## config.mk

```make
export PLATFORM = asap7
export DESIGN_NAME = mode_disp_mux
export DESIGN_NICKNAME = d
export VERILOG_FILES = /design/src/rtl/mode_disp_mux.sv
export SDC_FILE = /design/constraint.sdc
export NUM_CORES = 1
export LEC_CHECK = 0
export BUFFER_PORTS_ARGS = -buffer_cell BUFx2_ASAP7_75t_R
export CORE_UTILIZATION = 35
export CORNER = WC
export DETAILED_ROUTE_END_ITERATION = 7
export GPL_ROUTABILITY_DRIVEN = 0
export MAX_ROUTING_LAYER = M5
export PLACE_DENSITY = 0.61
export SYNTH_ARGS = -nofsm -noshare
export SYNTH_HDL_FRONTEND = slang
export SYNTH_SLANG_ARGS = --single-unit
```

## constraint.sdc

```tcl
# times in ps, capacitances in fF
create_clock -name clk -period 560 [get_ports clk]
set_clock_uncertainty 5 [all_clocks]
set_input_delay 56 -clock clk [delete_from_list [all_inputs] [get_ports clk]]
set_output_delay 56 -clock clk [all_outputs]
set_load 1 [all_outputs]
```

## src/rtl/mode_disp_mux.sv

```systemverilog
// Display-source selector for the digital clock.
// Holds the current display mode and maps each mode to one of N_CH
// (digit-select, segment) channels. Outputs are forced off for a few cycles
// after each mode change to stop the old digits ghosting onto the new ones.
// Masked modes additionally blink their segments.
module mode_disp_mux #(
  parameter int                       N_CH       = 4,
  parameter int                       CW         = 2,
  parameter int                       N_MODE     = 4,
  parameter int                       MW         = 2,
  parameter int                       W_LEG      = 8,
  parameter int                       W_DIS      = 8,
  parameter logic [N_MODE*CW-1:0]     MODE_MAP   = 8'b10_00_01_00,
  parameter logic [N_MODE-1:0]        BLINK_MASK = 4'b0100,
  parameter int                       BLINK_HALF = 500,
  parameter int                       BLANK_CYC  = 4,
  parameter logic [W_LEG-1:0]         LEG_OFF    = '1,
  parameter logic [W_DIS-1:0]         DIS_OFF    = '1
) (
  input  logic                    clk,
  input  logic                    rst_n,
  input  logic                    mode_step,
  input  logic                    mode_load,
  input  logic [MW-1:0]           mode_in,
  input  logic [N_CH*W_LEG-1:0]   leg_in,
  input  logic [N_CH*W_DIS-1:0]   dis_in,
  output logic [W_LEG-1:0]        lego,
  output logic [W_DIS-1:0]        diso,
  output logic [MW-1:0]           mode,
  output logic                    sw_busy
);

  localparam int BKW = $clog2(BLANK_CYC + 1);
  localparam int BLW = (BLINK_HALF > 1) ? $clog2(BLINK_HALF) : 1;

  logic [MW-1:0]    mode_reg, mode_next;
  logic [BKW-1:0]   blank_cnt_reg, blank_cnt_next;
  logic [BLW-1:0]   blink_cnt_reg, blink_cnt_next;
  logic             phase_off_reg, phase_off_next;
  logic [W_LEG-1:0] lego_reg, lego_next;
  logic [W_DIS-1:0] diso_reg, diso_next;

  // Per-mode flag: the mapped channel actually exists (fixed by parameters).
  logic [N_MODE-1:0] map_ok;

  genvar gi;
  generate
    for (gi = 0; gi < N_MODE; gi++) begin : g_map_ok
      assign map_ok[gi] = (int'(MODE_MAP[gi*CW +: CW]) < N_CH);
    end
  endgenerate

  logic [MW-1:0]    mode_cand;
  logic [31:0]      mode_in_ext;
  logic             mode_change;
  logic [CW-1:0]    ch;
  logic [W_LEG-1:0] sel_leg;
  logic [W_DIS-1:0] sel_dis;

  // Next-state: mode selection, blanking count, blink timer and output data.
  always_comb begin
    mode_next      = mode_reg;
    blank_cnt_next = blank_cnt_reg;
    blink_cnt_next = blink_cnt_reg;
    phase_off_next = phase_off_reg;
    lego_next      = LEG_OFF;
    diso_next      = DIS_OFF;
    sel_leg        = LEG_OFF;
    sel_dis        = DIS_OFF;
    mode_in_ext    = 32'(mode_in);

    // Load wins over step; an out-of-range load swallows the step as well.
    if (mode_load) begin
      mode_cand = (mode_in_ext < N_MODE) ? mode_in : mode_reg;
    end else if (mode_step) begin
      mode_cand = (mode_reg == MW'(N_MODE - 1)) ? '0 : mode_reg + 1'b1;
    end else begin
      mode_cand = mode_reg;
    end
    mode_change = (mode_cand != mode_reg);

    // Free-running blink timer; phase flips every BLINK_HALF cycles.
    if (blink_cnt_reg == BLW'(BLINK_HALF - 1)) begin
      blink_cnt_next = '0;
      phase_off_next = ~phase_off_reg;
    end else begin
      blink_cnt_next = blink_cnt_reg + 1'b1;
    end

    // Channel data for the current mode; only segments are blinked so the
    // digit scan keeps running.
    ch = MODE_MAP[mode_reg*CW +: CW];
    if (map_ok[mode_reg]) begin
      sel_leg = leg_in[ch*W_LEG +: W_LEG];
      sel_dis = (BLINK_MASK[mode_reg] && phase_off_reg) ? DIS_OFF
                                                        : dis_in[ch*W_DIS +: W_DIS];
    end

    if (mode_change) begin
      mode_next      = mode_cand;
      blank_cnt_next = BKW'(BLANK_CYC);
      blink_cnt_next = '0;
      phase_off_next = 1'b0;
    end else if (blank_cnt_reg > BKW'(1)) begin
      blank_cnt_next = blank_cnt_reg - 1'b1;
    end else begin
      // Last blanking edge (count 1) already presents the new channel.
      if (blank_cnt_reg != '0) begin
        blank_cnt_next = blank_cnt_reg - 1'b1;
      end
      lego_next = sel_leg;
      diso_next = sel_dis;
    end
  end

  // State and output registers with synchronous active-low reset.
  always_ff @(posedge clk) begin
    if (!rst_n) begin
      mode_reg      <= '0;
      blank_cnt_reg <= '0;
      blink_cnt_reg <= '0;
      phase_off_reg <= 1'b0;
      lego_reg      <= LEG_OFF;
      diso_reg      <= DIS_OFF;
    end else begin
      mode_reg      <= mode_next;
      blank_cnt_reg <= blank_cnt_next;
      blink_cnt_reg <= blink_cnt_next;
      phase_off_reg <= phase_off_next;
      lego_reg      <= lego_next;
      diso_reg      <= diso_next;
    end
  end

  assign lego    = lego_reg;
  assign diso    = diso_reg;
  assign mode    = mode_reg;
  assign sw_busy = (blank_cnt_reg != '0);

endmodule

```

Word-level counts from Yosys, hierarchy flattened
Index checks and enable logic that the tools add are counted.

Register bits: 31. Bits of input ports: 70. Word-level logic and storage cells: 39.

Add/sub/neg operators: 3. Magnitude comparators: 2. Equal/unequal tests: 3. Shift-type cells: 3. Multiplexer cells: 10. Bitwise gates (word level): 3. Reductions and logical operators: 8.

Operators with widths (number): indexed part select 32 x 6 -> 8 bit (2); adder 9 x 1 -> 9 bit, second input constant (1); equality test 9 bit, second input constant (1); 2-to-1 mux 3 bit (3); indexed part select 8 x 4 -> 2 bit, first input constant (1); 2-to-1 mux 2 bit (3); nonzero test 3 bit (2); OR reduction 5 bit (1); binary-select mux 1 bit (select 2 bit) (2); OR reduction 4 bit (1); greater-than comparator 3 x 1 -> 1 bit, second input constant (1); less-than comparator 2 x 3 -> 1 bit, second input constant (1); NOT 1 bit (3); OR reduction 3 bit (1); subtractor 3 x 1 -> 3 bit, second input constant (1); adder 2 x 1 -> 2 bit, second input constant (1); equality test 2 bit, second input constant (1); 2-to-1 mux 1 bit (2); inequality test 2 bit (1); nonzero test 2 bit (1); OR reduction 2 bit (1); logical AND 1 bit (1).

Logic depth before layout (Yosys ltp)
Gate-level depths: netlist of run 1.

Depth after elaboration: 6. Mapped depth: 7. Mapped depth without buffers: 4.

Least setup slack after synthesis of run 1
OpenSTA, ideal clock, no wires.

Kind: reg2reg. From: register blink_cnt_reg[4]. To: register phase_off_reg. Library setup time: 28.0 ps. Arrival time: 325.8 ps. Data required time: 527.0 ps. Setup slack: 201.2 ps. Stages on the path, launching flop included: 5. Buffers on the path: 0. Path through: DFFHQNx1 OR4x1 OR5x1 XOR2x2 AND2x2.

Cells in the longest elaborated chain, start to end: 1.

Ends and longest elaborated chain: start, declared (line 38) `logic [BLW-1:0] blink_cnt_reg, blink_cnt_next;`; start signal, assigned (line 128) `blink_cnt_reg <= blink_cnt_next;`; equality test 9 bit (line 83) `if (blink_cnt_reg == BLW'(BLINK_HALF - 1)) begin`; end signal, assigned (line 129) `phase_off_reg <= phase_off_next;`; end, declared (line 39) `logic phase_off_reg, phase_off_next;`.

No other way between the ends. A chain may end at the register's enable or synchronous reset.

Worst setup path after layout of run 1
From: register mode_reg[0], in the netlist mode[0]. To: register lego_reg[4], in the netlist lego[4].

Cells in the longest elaborated chain, start to end: 6. Elaborated cells between the ends (all ways): 12. Those cells by class: 1 x add/sub; 2 x eq/ne; 2 x shift; 5 x mux; 1 x bitwise; 1 x reduce/logical.

Ends and longest elaborated chain: start, declared (line 36) `logic [MW-1:0] mode_reg, mode_next;`; start signal, assigned (line 126) `mode_reg <= mode_next;`; parallel branches: the longest is 6 deep, another holds indexed part select 32 x 6 -> 8 bit; end signal, assigned (line 130) `lego_reg <= lego_next;`; end, declared (line 40) `logic [W_LEG-1:0] lego_reg, lego_next;`.

Parallel ways; which one is timed is not known. The select of a mux whose other input is x is not followed.

==> results of run 1 <==
worst max path at each step:
stage | to | slack, ps | cells after the start
after CTS | mode[1] | 109 | 3
after detailed placement | lego[0]$_SDFF_PP1_ | 120 | 4
after global routing | mode[1] | 88 | 3
final | lego[4]$_SDFF_PP1_ | 118 | 4
after global placement | lego[5]$_SDFF_PP1_ | 122 | 4
after floorplan | phase_off_reg$_SDFFE_PP0P_ | 201 | 4
critical path: cells and delay by family (launching register included):
family | cells | cell delay, ps
XOR/XNOR | 1 | 64
AO/OA/AOI/OAI | 1 | 64
AND/OR/NAND/NOR | 2 | 152
flip-flops | 1 | 130
metal layers:
metal  global-route usage  share of wire
M6                      -              0
M3                 0.0861           0.39
M5                 0.0538           0.14
M7                      -              0
M4                 0.0170          0.046
M2                  0.117           0.42
final cells by class:
class                   count  area [sq um]  area share
multi-input cells         117          12.2       0.383
flip-flops and latches     31          9.05       0.285
repair buffers             77          5.61       0.177
inverters                  55          2.41      0.0758
well taps                  60          1.75      0.0551
clock buffers               7         0.685      0.0216
clock inverters             1        0.0729     0.00230
report_power, final:
part | internal (mW) | switching, mW
combinational | 0.0141 | 0.0114
clock | 0.0161 | 0.0177
sequential | 0.0540 | 0.00139
cells by family (layout without fill, tap and decap cells):
logic type,after synthesis,in the layout,synth area share
and+or+nand+nor,65,65,0.253
buffers and inverters,65,140,0.140
AOI/OAI and AO/OA,42,42,0.175
DFF,31,31,0.366
xor gates and xnor gates,10,10,0.0656
through the flow:
stage | cells | area (sq um) | utilization | setup WS [ps] | hold WS, ps
floorplan | 213 | 24.7 | - | 201 | 56.0
global placement | 339 | 30.9 | 0.459 | 122 | 92.1
detailed placement | 339 | 30.9 | 0.459 | 120 | 91.5
CTS | 348 | 31.8 | 0.471 | 109 | 13.1
global route | 348 | 31.8 | 0.471 | 88.3 | 7.35
finish | 348 | 31.8 | 0.471 | 118 | 14.8
synth_stat cells (2+ instances only):
cell type	n	area, sq um
OAI21x1	4	0.467
OA21x2	2	0.204
INVx1	55	2.41
OR2x2	2	0.175
AND3x1	11	0.962
NAND2x1	25	2.19
BUFx2	4	0.292
NAND2x2	8	1.17
AO21x1	19	1.66
XOR2x2	6	0.962
OA211x2	16	1.87
AND2x2	10	0.875
DFFHQNx1	31	9.04
BUFx6f	4	0.583
XNOR2x2	3	0.481
BUFx3	2	0.175
OR3x1	3	0.262
OR4x1	3	0.306
what timing repair did:
item                       in CTS  in global routing
setup buffers                   0                  0
hold buffers                    1                  0
setup endpoints to repair       0                  0
hold endpoints to repair        1                  0
cells in the final DEF (no fill, tap or decap), types with 2 or more instances in the layout:
cell type	n
OR3x1	3
AND3x1	11
DFFHQNx1	30
AND2x2	10
XNOR2x2	3
NAND2x2	8
OAI21x1	4
INVx1	55
NAND2x1	25
BUFx2	82
OA211x2	16
XOR2x2	6
AO21x1	19
OA21x2	2
OR2x2	2
OR4x1	3
==> flow_summary_export.csv, run 1 <==
group,metric,value,unit
floorplan,core,67.4,sq um
logic_synthesis,synth_cell_types,23,
run_status,status,"finished clean",
setup_path,r2r_cells,4,
clock_network,cts_root_buf,"BUFx2",
timing,maxSlewViolCount,0,
clock_network,cts_buffer_depth,2,
timing,max_freq,2260,MHz
grt,grt_max_degree,36,
timing,rsz0062_at_grt,"false",
min_path,holdCritPathClass,"in2reg",
timing,hold_viol,0,
clock_network,cts_tree,"built",
setup_path,r2r-end,"lego[4]$_SDFF_PP1_",
min_path,hold_depth,4,
setup_path,worst_path_max_delay_cell,"DFFHQNx1",
logic_synthesis,ys_seq_area_frac,0.366,
route,drt_iter0_drc,35,
logic_synthesis,syn_area,24.7,sq um
timing,min_period,442,ps
final_layout,layout-drive-gt1-share,0.462,
clock_network,clock_latency,76,ps
final_layout,diodes,0,
setup_path,crit_path_max_fanout,10,
floorplan,floorplan.rows,30,
power,pwr_density_cell,3620,nW/um^2
floorplan,initial_utilization,0.366,
run,drv_cap,0,
grt,overflow,0,
final_layout,areaGrowthSynthToFinish,28.7,%
logic_synthesis,async_flop_share,0,
logic_synthesis,ys_warn_count,1,
power,ir_worst_vdd,0.000964,V
placed_design,port_buffers,72,
setup_path,crit_type,"reg2reg",
grt,grt_pass1_wl,757,um
power,fin_total_pwr,115,uW
setup_path,crit_chain,"XOR2x2 -> AO32x1 -> AND3x1 -> NAND2x2",
route,wl_m3,176,um
route,first_pass_iters,4,
route,drc,0,
route,vias_per_cell,5.23,
placed_design,dp_hpwl,376,um
power,p_leak,363,nW
setup_path,r2r_start,"mode[0]$_SDFFE_PN0P_",
timing,worst_pin_slew,246,ps
clock_network,clock-sinks,31,
floorplan,ios,89,
floorplan,design.die.area,108,sq um
route,wl_per_cell,1.31,um
final_layout,fillers,377,
route,dr_wl_m4,21,um
min_path,min_to,"diso[4]$_SDFF_PP1_",
timing,fin_setup_tns,0,ps
grt,grt_use_total,0.0710,
logic_synthesis,ys_seq_elements,31,
clock_network,htree_levels,2,
logic_synthesis,synthFlopType,"DFFHQNx1",
route,vias,1821,
final_layout,nets,357,
setup_path,end_kind,"flop",
setup_path,critPathRequiredTime,606,ps
timing,min_period_over_period,0.789,
floorplan,die_h,10.4,um
setup_path,critical-path-max-stage-delay,130,ps
route,wl_m2,192,um
clock_network,numCtsBuffers,5,
route,wl,455,um
logic_synthesis,synth_nets,283,
setup_path,start_kind,"flop",
logic_synthesis,synth_cells,213,
floorplan,die_w,10.4,um
final_layout,largest_reg_flops,9,
timing,maxSlewHeadroom,0.233,
clock_network,path_clk_slew,50,ps
setup_path,setup.worst_path.start,"mode[0]$_SDFFE_PN0P_",
grt,grt_pass1_vias,1815,
route,drtAntennaViolNets,0,
timing,setup_viol,0,
setup_path,cp.arrival,488,ps
clock_network,cts_resized,0,
logic_synthesis,synth_area_per_cell,0.116,sq um
setup_path,worst-r2r-setup-slack,118,ps
min_path,worstHoldStart,"dis_in[4]",
Note: power is estimated with default switching activity, not from simulation.
==> inputs of run 2 (changes only) <==
ABC_AREA = 1   (was unset)
PLACE_DENSITY = 0.6   (was 0.61)
clock period = 460 ps   (was 560 ps; I/O delays follow)
==> run 2 against run 1 <==
Compared with the run above: via count is 2.5% higher; highest routed layer unchanged; largest power group unchanged; flip-flop and latch count unchanged; synthesized cell count decreased by 14%; register-to-register slack worse by 77 ps; critical path type unchanged; largest cell class unchanged; count of clock-buffer cells in the layout rose by 1; die area is 11% higher.
==> flow_summary_export.csv, run 2 <==
group,metric,value,unit
timing,fin_hold_ws,15.3,ps
timing,rsz0062_at_grt,"false",
timing,hold_viol,0,
timing,min_period_over_period,0.910,
clock_network,post-cts-setup-buffer-count,0,
timing,fin_setup_tns,0,ps
grt,grt_max_degree,17,
logic_synthesis,synthTopCellsByArea,"DFFHQNx1 32%, NOR3x2 10%, NAND3x1 9.1%, AO22x1 7.0%, AOI21x1 6.6%",
route,vias,1866,
floorplan,initial_utilization,0.366,
timing,fin_ws,41.6,ps
route,wl_per_cell,1.49,um
final_layout,design_area,36.8,sq um
clock_network,htree_levels,2,
floorplan,core,77.0,sq um
timing,min_period,418,ps
setup_path,cp.arrival,462,ps
clock_network,cts_buffer_depth,2,
logic_synthesis,synthFlopType,"DFFHQNx1",
final_layout,regArea,9.04,sq um
final_layout,multi_input_area,16.5,sq um
power,pwr_density_cell,3990,nW/um^2
final_layout,diodes,0,
timing,worst_pin_slew,174,ps
logic_synthesis,ys_seq_elements,31,
clock_network,path_clk_slew,47,ps
grt,overflow,0,
logic_synthesis,yosys.area.top_type,"DFFHQNx1",
route,wl,514,um
logic_synthesis,synth_cells,183,
clock_network,cts_tree,"built",
final_layout,fillers,391,
route,vias_per_cell,5.41,
route,drc,0,
logic_synthesis,synth.top_cells.by_count,"31 x DFFHQNx1, 26 x INVx1, 16 x AOI21x1, 16 x NAND3x1, 15 x AO22x1",
grt,grt_pass1_wl,841,um
floorplan,die_w,11.0,um
route,drt_iter0_drc,15,
logic_synthesis,synth_nets,253,
run,drv_cap,0,
setup_path,crit_type,"reg2reg",
floorplan,design.die.area,120,sq um
timing,maxSlewViolCount,0,
setup_path,start_kind,"flop",
run_status,status,"finished clean",
grt,grt_pass1_vias,1916,
placed_design,port_buffers,72,
final_layout,nets,350,
placed_design,dp_hpwl,412,um
setup_path,crit_path_max_fanout,16,
clock_network,numCtsBuffers,5,
timing,setup_viol,0,
final_layout,layout-drive-gt1-share,0.502,
clock_network,cts_resized,0,
route,first_pass_iters,2,
logic_synthesis,ys_seq_area_frac,0.321,
floorplan,floorplan.rows,32,
clock_network,clock_latency,75,ps
setup_path,critPathRequiredTime,503,ps
clock_network,ctsHoldBuffers,19,
min_path,holdCritPathClass,"in2reg",
logic_synthesis,synth_area_per_cell,0.154,sq um
logic_synthesis,ys_warn_count,1,
logic_synthesis,synth.top_cell.area_share,0.321,
logic_synthesis,synth.most_common_cell,"DFFHQNx1",
logic_synthesis,syn_area,28.2,sq um
final_layout,final_cell_mix,"103 x BUFx2, 31 x DFFHQNx1, 26 x INVx1",
logic_synthesis,async_flop_share,0,
clock_network,cts_root_buf,"BUFx2",
setup_path,end_kind,"flop",
timing,maxSlewHeadroom,0.455,
power,ir_worst_vdd,0.00119,V
logic_synthesis,synth_cell_types,30,
route,drtAntennaViolNets,0,
power,p_leak,379,nW
floorplan,ios,89,
clock_network,clock-sinks,31,
placed_design,place_ws,51.0,ps
final_layout,largest_reg_flops,9,
final_layout,areaGrowthSynthToFinish,30.7,%
floorplan,die_h,11.0,um
grt,grt_use_total,0.0708,
placed_design,placed_cell_area,34.7,sq um
timing,max_freq,2390,MHz
final_layout,layout_commonest_cell,"BUFx2",
-- run 2: cell types whose count changed after synthesis, sizes merged, moves of 12 or more --
cell   change
INV       -26
AO22      +15
OA211     -16
AOI21     +16
NOR2      +12
NOR3      +12
NAND3     +17
NAND2     -24
AO21      -19
-- run 2: path summary, 6_finish.rpt --
kind | start | endpoint | slack [ps] | depth (start not counted)
worst max-delay path | mode[0]$_SDFFE_PN0P_ | lego[5]$_SDFF_PP1_ | 42 | 5
worst min-delay path | mode_load | mode[0]$_SDFFE_PN0P_ | 15 | 3
worst max register to register | mode[0]$_SDFFE_PN0P_ | lego[5]$_SDFF_PP1_ | 42 | 5
worst min register to register | blank_cnt_reg[2]$_SDFFE_PN0P_ | blank_cnt_reg[2]$_SDFFE_PN0P_ | 102 | 2
-- run 2: metrics by stage --
| step | std cells | total power [mW] | utilization |
|---|---|---|---|
| detailed placement | 317 | 0.111 | 0.450 |
| global route | 345 | 0.152 | 0.478 |
| floorplan | 183 | 0.101 | - |
| CTS | 344 | 0.148 | 0.477 |
| finish | 345 | 0.147 | 0.478 |
| global placement | 317 | 0.111 | 0.450 |
-- run 2: area by class of cell --
cell class | instances | area share
clock buffer | 8 | 0.0182
sequential | 31 | 0.246
multi-input combinational | 114 | 0.447
tap | 64 | 0.0507
timing repair buffer | 99 | 0.200
inverter | 29 | 0.0380
-- run 2: power by group --
part / switching [mW] / internal [mW]
Sequential: 0.00192 / 0.0666
Clock: 0.0205 / 0.0164
Combinational: 0.0225 / 0.0187
Total: 0.0449 / 0.102
-- run 2: logic make-up (layout without fill, tap and decap cells) --
kind of cell | Yosys count | after routing | share of synthesized area
AND/OR/NAND/NOR | 61 | 61 | 0.323
AO/OA/AOI/OAI | 43 | 43 | 0.205
XOR/XNOR | 10 | 10 | 0.0570
flip-flops | 31 | 31 | 0.321
buffers and inverters | 38 | 136 | 0.0943
-- run 2: routing by layer --
metal	wire length, um	share of wire	global-route usage
M6	0	0	-
M7	0	0	-
M3	243	0.47	0.108
M2	186	0.36	0.0982
M4	36	0.070	0.0251
M5	48	0.093	0.0370
-- run 2: worst max-delay path: stages, from the launching register on --
cell and delay (ps):
DFFHQNx1 128, BUFx2 67, NOR2x1 79, AO22x1 58
AOI21x1 19, NAND3x1 34
